==> src/rtl/store_merge_unit_if.sv <==
// store_merge_unit_if: request/response and memory-port bundle for the store merge unit
interface store_merge_unit_if;
  logic        start;
  logic [2:0]  select;
  logic [63:0] addr;
  logic [63:0] st_data;
  logic        busy;
  logic        done;
  logic        err;
  logic [63:0] mem_addr;
  logic        mem_rd;
  logic [63:0] mem_rdata;
  logic        mem_wr;
  logic [63:0] mem_wdata;
  modport master (
    output start, select, addr, st_data, mem_rdata,
    input  busy, done, err, mem_addr, mem_rd, mem_wr, mem_wdata
  );
  modport slave (
    input  start, select, addr, st_data, mem_rdata,
    output busy, done, err, mem_addr, mem_rd, mem_wr, mem_wdata
  );
endinterface

==> src/rtl/store_merge_unit.sv <==
// store_merge_unit: read-modify-write merge of sb/sh/sw/sd stores into 64-bit memory
module store_merge_unit #(
  parameter int MEM_LAT = 1
) (
  input logic             clk,
  input logic             reset_n,
  store_merge_unit_if.slave bus
);
  typedef enum logic [2:0] {IDLE, RD_WAIT, MERGE, WRITE, DONE} state_t;
  state_t      state;
  logic [1:0]  sel_q;
  logic [2:0]  off_q;
  logic [31:0] data_q;
  logic [2:0]  cnt;
  logic        bad;
  logic [63:0] mask;
  logic [63:0] merged;
  // legality of the incoming request and the byte-lane merge of old data with the latched store
  always_comb begin
    bad = bus.select[2] |
          (bus.select[1:0] == 2'b01 ? bus.addr[0] :
           bus.select[1:0] == 2'b10 ? |bus.addr[1:0] :
           bus.select[1:0] == 2'b11 ? |bus.addr[2:0] : 1'b0);
    mask = sel_q == 2'b00 ? 64'h0000_0000_0000_00ff :
           sel_q == 2'b01 ? 64'h0000_0000_0000_ffff : 64'h0000_0000_ffff_ffff;
    merged = (bus.mem_rdata & ~(mask << {off_q, 3'b000})) |
             (({32'h0, data_q} & mask) << {off_q, 3'b000});
  end
  // transaction FSM with registered handshake and memory-port outputs
  always_ff @(posedge clk or negedge reset_n) begin
    if (!reset_n) begin
      state         <= IDLE;
      sel_q         <= '0;
      off_q         <= '0;
      data_q        <= '0;
      cnt           <= '0;
      bus.busy      <= 1'b0;
      bus.done      <= 1'b0;
      bus.err       <= 1'b0;
      bus.mem_rd    <= 1'b0;
      bus.mem_wr    <= 1'b0;
      bus.mem_addr  <= '0;
      bus.mem_wdata <= '0;
    end else begin
      case (state)
        IDLE: if (bus.start) begin
          sel_q        <= bus.select[1:0];
          off_q        <= bus.addr[2:0];
          data_q       <= bus.st_data[31:0];
          bus.mem_addr <= {bus.addr[63:3], 3'b000};
          bus.busy     <= 1'b1;
          if (bad) begin
            state    <= DONE;
            bus.done <= 1'b1;
            bus.err  <= 1'b1;
          end else if (bus.select[1:0] == 2'b11) begin
            state         <= WRITE;
            bus.mem_wdata <= bus.st_data;
            bus.mem_wr    <= 1'b1;
          end else begin
            state      <= RD_WAIT;
            bus.mem_rd <= 1'b1;
            cnt        <= 3'(MEM_LAT - 1);
          end
        end
        RD_WAIT: begin
          state      <= cnt == 3'd0 ? MERGE : RD_WAIT;
          bus.mem_rd <= cnt != 3'd0;
          cnt        <= cnt == 3'd0 ? cnt : cnt - 3'd1;
        end
        MERGE: begin
          state         <= WRITE;
          bus.mem_wdata <= merged;
          bus.mem_wr    <= 1'b1;
        end
        WRITE: begin
          state      <= DONE;
          bus.mem_wr <= 1'b0;
          bus.done   <= 1'b1;
        end
        DONE: begin
          state    <= IDLE;
          bus.done <= 1'b0;
          bus.err  <= 1'b0;
          bus.busy <= 1'b0;
        end
        default: state <= IDLE;
      endcase
    end
  end
endmodule

==> src/flat_wrapper.sv <==
// flat-port wrapper written by rule: the top's interface ports become plain ports
module store_merge_unit_flat 
#(
  parameter int MEM_LAT = 1
)
  (clk, reset_n, bus_start, bus_select, bus_addr, bus_st_data, bus_mem_rdata, bus_busy, bus_done, bus_err, bus_mem_addr, bus_mem_rd, bus_mem_wr, bus_mem_wdata);
  store_merge_unit_if bus_i ();
  input logic clk;
  input logic reset_n;
  input wire logic [$bits(bus_i.start)-1:0] bus_start;
  input wire logic [$bits(bus_i.select)-1:0] bus_select;
  input wire logic [$bits(bus_i.addr)-1:0] bus_addr;
  input wire logic [$bits(bus_i.st_data)-1:0] bus_st_data;
  input wire logic [$bits(bus_i.mem_rdata)-1:0] bus_mem_rdata;
  output wire logic [$bits(bus_i.busy)-1:0] bus_busy;
  output wire logic [$bits(bus_i.done)-1:0] bus_done;
  output wire logic [$bits(bus_i.err)-1:0] bus_err;
  output wire logic [$bits(bus_i.mem_addr)-1:0] bus_mem_addr;
  output wire logic [$bits(bus_i.mem_rd)-1:0] bus_mem_rd;
  output wire logic [$bits(bus_i.mem_wr)-1:0] bus_mem_wr;
  output wire logic [$bits(bus_i.mem_wdata)-1:0] bus_mem_wdata;
  assign bus_i.start = bus_start;
  assign bus_i.select = bus_select;
  assign bus_i.addr = bus_addr;
  assign bus_i.st_data = bus_st_data;
  assign bus_i.mem_rdata = bus_mem_rdata;
  assign bus_busy = bus_i.busy;
  assign bus_done = bus_i.done;
  assign bus_err = bus_i.err;
  assign bus_mem_addr = bus_i.mem_addr;
  assign bus_mem_rd = bus_i.mem_rd;
  assign bus_mem_wr = bus_i.mem_wr;
  assign bus_mem_wdata = bus_i.mem_wdata;
  store_merge_unit #(.MEM_LAT(MEM_LAT)) u_core (.clk(clk), .reset_n(reset_n), .bus(bus_i));
endmodule
==> config.mk <==
export PLATFORM = ihp-sg13g2
export DESIGN_NAME = store_merge_unit_flat
export DESIGN_NICKNAME = d
export VERILOG_FILES = /design/src/rtl/store_merge_unit_if.sv /design/src/rtl/store_merge_unit.sv /design/src/flat_wrapper.sv
export SDC_FILE = /design/constraint.sdc
export NUM_CORES = 1
export LEC_CHECK = 0
export CAP_MARGIN = 20
export CORE_ASPECT_RATIO = 0.9
export CORE_MARGIN = 30
export CORE_UTILIZATION = 55
export DETAILED_ROUTE_END_ITERATION = 16
export DONT_BUFFER_PORTS = 1
export GPL_ROUTABILITY_DRIVEN = 0
export PLACE_DENSITY = 0.73
export SLEW_MARGIN = 20
export SYNTH_ARGS = -nofsm -noshare
export SYNTH_HDL_FRONTEND = slang
export SYNTH_SLANG_ARGS = --single-unit
==> constraint.sdc <==
create_clock -name clk -period 3.44 [get_ports clk]
set_input_delay 0.86 -clock clk [delete_from_list [all_inputs] [get_ports clk]]
set_output_delay 0.86 -clock clk [all_outputs]
set_load 0.005 [all_outputs]
==> results of run 1 <==
kinds of logic after synthesis:
family | after synthesis
compound gates | 260
simple gates | 188
flops | 173
mux | 130
buf+inv | 102
other cells | 1
power by group through the flow:
| stage | registers (W) | logic [W] | clock network, W |
|---|---|---|---|
| floorplan | 0.00442 | 0.00217 | 0 |
| global placement | 0.00482 | 0.00231 | 0 |
| detailed placement | 0.00482 | 0.00242 | 0 |
| CTS | 0.00482 | 0.00243 | 0.00207 |
| global route | 0.00490 | 0.00268 | 0.00215 |
| finish | 0.00479 | 0.00248 | 0.00206 |
state kept, by name (all words and copies together) (netlist names):
register,count
u_core.bus.mem_wdata,64
u_core.bus.mem_addr,61
u_core.data_q,32
u_core.cnt,3
u_core.off_q,3
u_core.state,3
u_core.sel_q,2
u_core.bus.busy,1
u_core.bus.done,1
u_core.bus.err,1
u_core.bus.mem_rd,1
u_core.bus.mem_wr,1
critical path: cells and delay by family:
kind	cells	cell delay, ps
compound gates	3	420
buf+inv	3	560
simple gates	2	390
synthesized netlist by cell type (all sizes together) (2+ instances only):
library cell	number
a221oi	58
nor2b	17
dfrbpq	173
buf	81
a21o	6
and2	6
and3	10
a22oi	33
o21ai	133
nor2	31
nand3b	2
mux2	130
nand3	10
nand2	72
or2	19
inv	21
nor4	2
nand2b	14
a21oi	30
nor3	3
path summary, 6_finish.rpt:
kind,startpoint,endpoint,cells past startpoint
setup / recovery,bus_addr[2],u_core.bus.mem_wdata[45],8
hold / removal,u_core.cnt[2],u_core.cnt[2],2
setup reg to reg,u_core.off_q[0],u_core.bus.mem_wdata[26],9
hold reg to reg,u_core.cnt[2],u_core.cnt[2],2
max in group asynchronous,reset_n,u_core.bus.mem_wdata[34],0
min in group asynchronous,reset_n,u_core.bus.mem_addr[45],0
cell type report:
cell class              count  area, um2
fillers                  1437      12030
flip-flops and latches    173       8475
multi-input cells         578       6802
clock buffers              49       1504
repair buffers             76      551.6
inverters                  21      114.3
clock inverters            13      70.76
tie cells                   3      21.77
per-layer routing:
metal / part of all wire / up-vias / GRT usage / wire length [um]
Metal2: 0.49 / 3538 / 0.2454 / 21880
Metal1: - / 3343 / - / -
Metal4: 0.040 / 10 / 0.0006303 / 1788
Metal3: 0.47 / 296 / 0.1767 / 21060
Metal5: 0.0066 / - / 0.002171 / 299
stage by stage:
stage / utilization / instances / setup slack (ps) / cell area, um2 / hold slack (ps)
after CTS: 0.5932 / 913 / 1493 / 17540 / 290.4
final: 0.5932 / 913 / 1436 / 17540 / 291.1
after global routing: 0.5932 / 913 / 1395 / 17540 / 307.9
after detailed placement: 0.5399 / 851 / 1105 / 15960 / 278.5
after floorplan: - / 856 / 1682 / 16500 / 259.6
after global placement: 0.5399 / 851 / 1186 / 15960 / 269.1
==> metrics.txt, run 1 <==
DR iter-0 viols=614; hold crit path type=reg -> reg; global route overflow=0; status=complete, but fails checks; worst-margin pin slew=576.1 ps; part of the Yosys area used for sequential elements=0.5142; CP Max Fanout=8; Critical Path Slowest Stage Cell=nand3_1; hold-fix buffers at CTS=0; Reg power frac=0.514; post-synth top area share=0.5142; Worst path max stage delay=240 ps; clock period minus worst slack=~2000 ps; Worst Path Arrival=roughly 2200 ps; synth warn=1; Main synth FF type=dfrbpq_1; Max Cap Viol=0; Post-DRT Antenna Nets=0; commonest non-fill, non-tap cell in the layout=dfrbpq_1; post-CTS setup buffers=0; clk buf depth=3; Syn Area/Cell=19.30 um2; Max VDD drop=about 6300 uV; WL final=approximately 45000 um; # IOs=about 330; Resize count post-CTS=0; leading cell types in the layout, fill and taps excluded=173 x dfrbpq_1, 133 x o21ai_1, 130 x mux2_1; # rows=43; Yosys cell types=33; CORE AREA=0.02957 mm2; clock skew=8.191 ps; DR pass1 iterations=5; Final Max Slew Viols=0; DR WL/cell=49.32 um; TritonCTS clock tree=done; Cells after Synth=~850; initial antenna violation count=0; switching pwr=0.002774 W; Crit. End Element=flop; Starting Density=0.5575; Simple-Gate Fraction of Synth Area=0.1020; layout cell share with drive strength beyond 1=0.08653; Power Dens Cells=532.1 mW/mm2; vias in the first global route=6913; IO buf count=0; final setup vio count=0; Clock Sinks=around 170; tap cells=0; TritonCTS buffer count=slightly below 50; Setup CP Type=in -> reg; internal power=roughly 0.0066 W; Area Growth Syn to Fin=6.406%; Leakage=a little under 900 nW; post-synthesis mux area share=0.1431; FF+latch count, synth=about 170; unrepaired setup endpoints after global routing=no; worst path cell trace=nor4_2 -> nand3_1 -> a21oi_2 -> buf_1 -> buf_1 -> buf_1 -> o21ai_1 -> o21ai_1; xor and xnor fraction of the mapped netlist area=0; Clk network pwr share=0.221; crit share post-route=0.5825; Skew-Pair Late Insertion Delay=roughly 370 ps; largest family of logic cells by synthesized area=compound AO/OA/AOI/OAI gates; Compound-Gate Fraction of Synth Area=0.1675; Die W=about 240 um; violated checks=max-fanout violations; f_max=roughly 500 MHz; max-fanout violation count=1; synthesized area=~0.016 mm2; startpoint types=input port; die area=0.05437 mm2; Die H=224.2 um; final setup TNS=0 ps; Critical Path Most Common Cell=buf_1; Nets=1100; CP required=roughly 3700 ps; detailed-route via count=7187; cell taking the most area after synthesis=dfrbpq_1; H-tree levels=5; diodes inserted=0; total global-route track usage=0.1047; post-detail-place hpwl=about 37000 um; Vias/cell=7.872; Pwr Total=~0.0093 W; first-pass GRT wire length=about 62000 um; Remaining DRCs=0; R2R setup slack=~1500 ps; root buffer cell=buf_8; Hold Vio Cnt, Final=0; clock transition at the registers of the reported paths=about 30 ps; relative slew slack=0.7702; largest net degree at the start of global routing=between 150 and 200; Logic pwr share=0.265; Sw Share=0.2972; top cells by area, synth=dfrbpq_1 51%, mux2_1 14%, o21ai_1 7.3%, a221oi_1 5.1%, a22oi_1 2.2%
Note: power is estimated with default switching activity, not from simulation.
==> run 2, diff against run 1 <==
Settings changed: ABC_AREA set to 1.
Clock period 3.44 ns to 2 ns, I/O delays scaled along.
==> metrics.txt, run 2 <==
Hold Vio Cnt, Final=0; unrepaired setup endpoints after global routing=no; die area=between 0.05 and 0.06 mm2; final setup vio count=0; Logic pwr share=0.263; relative slew slack=0.8394; vias in the first global route=~8000; switching pwr=0.004632 W; cell taking the most area after synthesis=dfrbpq_1; Remaining DRCs=0; Sw Share=0.2937; root buffer cell=buf_8; startpoint types=flop; hold-fix buffers at CTS=0; H-tree levels=5; Pwr Total=about 0.016 W; Area Growth Syn to Fin=8.678%; hold_ws=~240 ps; DR iter-0 viols=about 520; Nets=1409; Clk network pwr share=0.223; max-fanout violation count=1; Largest regs=u_core.bus.mem_wdata: 64 flops, u_core.bus.mem_addr: 61 flops, u_core.data_q: 32 flops; CORE AREA=around 0.031 mm2; detailed-route via count=7938; violated checks=max-fanout violations; synth warn=1; top cells by area, synth=dfrbpq_1 49%, nand2_1 15%, mux2_1 7.4%, nand3_1 7.3%, a21oi_1 4.1%; post-CTS setup buffers=0; crit share post-route=0.7696; Main synth FF type=dfrbpq_1; Vias/cell=6.496; tap cells=0; Post-DRT Antenna Nets=0; internal power=0.01114 W; Most flops, register=u_core.bus.mem_wdata; # IOs=331; Largest register FFs=64; FF+latch count, synth=173; initial antenna violation count=0; Worst R2R End=u_core.bus.mem_wdata[32]; CP required=approximately 2300 ps; largest net degree at the start of global routing=roughly 170; synthesized area=roughly 0.017 mm2; Cells after Synth=roughly 1100; DR pass1 iterations=5; Final Non-Filler Cells=1222; Placed Instance Area=approximately 0.017 mm2; Worst R2R Path Depth=9; clock skew=a little over 5 ps; Syn Area/Cell=around 15 um2; Die H=between 200 and 250 um; Setup CP Type=reg -> reg; CP Max Fanout=8; IO buf count=0; most frequent cell after synthesis=nand2_1; final setup TNS=0 ps; Die W=about 250 um; Reg power frac=0.515; # rows=44; WL final=between 40000 and 50000 um; Final Cell Area=0.01865 mm2; top cells by count, synth=349 x nand2_1, 173 x dfrbpq_1, 139 x nand3_1; diodes inserted=0; Worst Path Arrival=between 1500 and 2000 ps; hold crit path type=in -> async; global route overflow=0; Final Max Slew Viols=0; worst-margin pin slew=~400 ps; TritonCTS clock tree=done; commonest non-fill, non-tap cell in the layout=nand2_1; part of the Yosys area used for sequential elements=0.4938; Yosys cell types=25; dpl cells=1160; Fillers=1617; total global-route track usage=0.1030; Max Cap Viol=0; worst reg2reg startpoint=u_core.off_q[2]; leading cell types in the layout, fill and taps excluded=349 x nand2_1, 173 x dfrbpq_1, 139 x nand3_1; clock transition at the registers of the reported paths=about 30 ps; first-pass GRT wire length=~63000 um; Skew-Pair Late Insertion Delay=370 ps; Crit. End Element=flop; Starting Density=0.5556; Resize count post-CTS=0; status=complete, but fails checks; Clock Sinks=about 170; clock period minus worst slack=around 1500 ps; post-synth top area share=0.4938; Leakage=roughly 900 nW; Power Dens Cells=845.4 mW/mm2; post-detail-place hpwl=between 30000 and 40000 um; f_max=around 650 MHz; clk buf depth=3; Max VDD drop=59150 uV; R2R setup slack=approximately 460 ps; DR WL/cell=~37 um; layout cell share with drive strength beyond 1=0.06219; TritonCTS buffer count=just under 50
-- run 2: cell types whose count changed in the layout (fill, tap and decap cells not counted), sizes merged, moves of 10 or more --
cell | before | now
a21oi | 30 | 77
a221oi | 58 | 0
a22oi | 33 | 16
and3 | 10 | 0
buf | 125 | 149
inv | 34 | 69
mux2 | 130 | 70
nand2 | 72 | 356
nand2b | 14 | 30
nand3 | 10 | 139
nor2 | 31 | 68
nor3 | 3 | 20
o21ai | 133 | 38
or2 | 19 | 1
-- run 2: layout make-up --
cell class                      instances  area (um2)  area share
Multi-Input combinational cell        828        7468      0.4004
Timing Repair Buffer                  100       789.3     0.04231
Inverter                               56       324.8     0.01741
Tie cell                                3       21.77    0.001167
Clock buffer                           49        1504     0.08063
Clock inverter                         13       70.76    0.003793
Sequential cell                       173        8475      0.4543
-- run 2: power by group through the flow --
stage / clock network [W] / registers (W) / logic [W]
floorplan: 0 / 0.00760 / 0.00351
global placement: 0 / 0.00821 / 0.00397
detailed placement: 0 / 0.00817 / 0.00410
CTS: 0.00354 / 0.00818 / 0.00410
global route: 0.00370 / 0.00830 / 0.00463
finish: 0.00351 / 0.00812 / 0.00414
-- run 2: critical path, cell delays in order, from the launching register on --
cell	delay [ps]
dfrbpq_1	270
inv_1	160
buf_1	170
nor2_1	190
buf_1	190
inv_1	170
nand3_1	80
a21oi_1	80
nand2_1	50
nand2_1	50
-- run 2: stage by stage --
step / worst slack [ps] / utilization
4_1_cts: 468.2 / 0.6038
6_report: 460.9 / 0.6038
3_5_place_dp: 208.1 / 0.5528
5_1_grt: 327.2 / 0.6038
2_1_floorplan: 544.4 / -
3_3_place_gp: 287.8 / 0.5528
-- run 2: logic make-up (layout without fill, tap and decap cells) --
| kind of cell | after synthesis | in the layout | share of synthesized area |
|---|---|---|---|
| and+or+nand+nor | 625 | 625 | 0.2887 |
| AOI/OAI and AO/OA | 133 | 133 | 0.07238 |
| other | 1 | 3 | 0.0004228 |
| DFF | 173 | 173 | 0.4938 |
| muxes | 70 | 70 | 0.07400 |
| buffers and inverters | 133 | 218 | 0.07072 |
-- run 2: worst max path at each step --
stage / from / to / slack (ps) / cells after the start
after CTS: u_core.state[2] / u_core.bus.mem_wdata[29] / 470 / 11
final: u_core.off_q[2] / u_core.bus.mem_wdata[32] / 460 / 9
after global placement: bus_addr[0] / u_core.bus.mem_wdata[28] / 290 / 8
after floorplan: bus_addr[0] / u_core.bus.mem_wdata[59] / 540 / 10
after detailed placement: bus_addr[0] / u_core.bus.mem_wdata[31] / 210 / 8
after global routing: u_core.off_q[2] / u_core.bus.mem_wdata[38] / 330 / 9
-- run 2: layer usage --
layer / GRT usage / wire length [um] / share of wire / vias up
Metal1: - / - / - / 4014
Metal2: 0.2309 / 21420 / 0.47 / 3702
Metal3: 0.1854 / 22550 / 0.50 / 220
Metal4: 0 / 1224 / 0.027 / 2
Metal5: 0 / 9 / 0.00020 / -
==> run 3, diff against run 2 <==
Settings changed: ABC_AREA 1 to 0, PLACE_DENSITY 0.73 to 0.76.
Clock period 2 ns to 1.3 ns, I/O delays scaled along.
==> metrics.txt, run 3 (same netlist as run 1, synthesis figures left out) <==
status=complete, but fails checks; violated checks=max-fanout violations; H-tree levels=5; vias in the first global route=approximately 7200; dpl cells=around 900; worst path cell trace=nor2b_1 -> buf_1 -> and2_1 -> a221oi_1 -> and3_1 -> o21ai_1; # IOs=around 330; startpoint types=flop; total global-route track usage=0.1054; final setup TNS=0 ps; Skew-Pair Late Insertion Delay=370 ps; IO buf count=0; Setup CP Type=reg -> reg; first-pass GRT wire length=between 60000 and 70000 um; max-fanout violation count=1; Area Growth Syn to Fin=11.48%; initial antenna violation count=0; WL final=about 45000 um; WL Metal3=21510 um; TritonCTS clock tree=done; tap cells=0; Most flops, register=u_core.bus.mem_wdata; Worst path max stage delay=between 200 and 250 ps; DR pass1 iterations=4; hold crit path type=in -> async; Placed Instance Area=0.01664 mm2; commonest non-fill, non-tap cell in the layout=dfrbpq_1; Hold Vio Cnt, Final=0; Metal2 Wirelength=21740 um; CP Max Fanout=8; relative slew slack=0.8782; Starting Density=0.5575; Max VDD drop=13260 uV; DR iter-0 viols=around 630; Power Dens Cells=around 1400 mW/mm2; Critical Path Slowest Stage Cell=dfrbpq_2; final setup vio count=0; clock skew=5.579 ps; Remaining DRCs=0; Final Cell Area=between 0.015 and 0.02 mm2; diodes inserted=0; Clock Sinks=around 170; clk buf depth=3; Crit. End Element=flop; DR WL/cell=between 40 and 50 um; WL Metal4=roughly 2000 um; clock transition at the registers of the reported paths=roughly 30 ps; CORE AREA=0.02957 mm2; TritonCTS buffer count=about 50; clock period minus worst slack=1255 ps; largest net degree at the start of global routing=approximately 170; detailed-route via count=between 7000 and 8000; worst-margin pin slew=around 310 ps; f_max=approximately 800 MHz; Largest regs=u_core.bus.mem_wdata: 64 flops, u_core.bus.mem_addr: 61 flops, u_core.data_q: 32 flops; Die H=~220 um; Highest Signal Layer=Metal5; Nets=around 1200; Vias/cell=between 7 and 8; CP required=about 1500 ps; R2R setup slack=around 45 ps; global route overflow=0; leading cell types in the layout, fill and taps excluded=170 x dfrbpq_1, 133 x o21ai_1, 130 x mux2_1; Max Cap Viol=0; root buffer cell=buf_8; Leakage=about 840 nW; post-detail-place hpwl=between 30000 and 40000 um; crit share post-route=0.9657; Die W=about 240 um; Worst Path Arrival=around 1500 ps; Final Max Slew Viols=0; die area=0.05437 mm2; Finished Core Util=0.6215; Largest register FFs=64; layout cell share with drive strength beyond 1=0.1542; # rows=43; Post-DRT Antenna Nets=0; Final Non-Filler Cells=between 900 and 1000
run 3: cell types whose count changed in the layout (fill, tap and decap cells not counted), moves of 20 or more:
cell      previous run  this run
nand3_1            139        10
buf_2                1        34
nor2_1              63        29
mux2_1              70       130
o21ai_1             38       133
inv_1               62        34
nand2_1            349        48
buf_1               93        73
a221oi_1             0        58
a21oi_1             77        28
run 3: report_power, final:
part	switching (W)	total, W	internal, W
Combinational	0.00386	0.00753	0.00367
Sequential	0.00184	0.0127	0.0108
Clock	0.00174	0.00542	0.00368
Total	0.00744	0.0256	0.0182
run 3: final timing paths:
| kind | startpoint | to | depth (start not counted) |
|---|---|---|---|
| max | u_core.off_q[1] | u_core.bus.mem_wdata[37] | 6 |
| min | reset_n | u_core.bus.mem_addr[7] | 0 |
| max reg2reg | u_core.off_q[1] | u_core.bus.mem_wdata[37] | 6 |
| min reg2reg | u_core.cnt[2] | u_core.cnt[2] | 2 |
| max in group asynchronous | reset_n | u_core.bus.mem_addr[26] | 0 |
| min in group clk | bus_start | u_core.state[0] | 2 |
run 3: repair_timing:
item,in CTS,in global routing
pin swaps,0,10
gates resized for setup,3,15
setup endpoints to repair,9,85
hold buffers,0,0
setup buffers,0,10
run 3: critical path, delay by kind of cell (launching register included):
kind                   cells  cell delay (ps)
AOI/OAI and AO/OA          2              240
buffers and inverters      1              140
DFF                        1              220
and+or+nand+nor            3              510
run 3: metal layers:
metal | track usage | up-vias
Metal1 | - | 3473
Metal2 | 0.2398 | 3482
Metal3 | 0.1812 | 249
Metal4 | 0.006224 | 6
Metal5 | 0 | -
run 3: area by class of cell:
cell class	count	area, um2
clock buffers	49	1504
clock inverters	13	70.76
fillers	1424	11190
inverters	21	114.3
multi-input cells	578	6817
flip-flops and latches	173	8481
tie cells	3	21.77
repair buffers	136	1368
run 3: metrics by stage:
step / worst slack, ps / power, W / hold slack (ps)
after global placement: 30.56 / 0.01965 / 273.4
after CTS: 13.24 / 0.02533 / 40.78
after detailed placement: -142.7 / 0.01985 / 275.8
after floorplan: 76.52 / 0.01744 / 259.6
after global routing: -5.084 / 0.02675 / 37.99
final: 44.54 / 0.02561 / 67.86
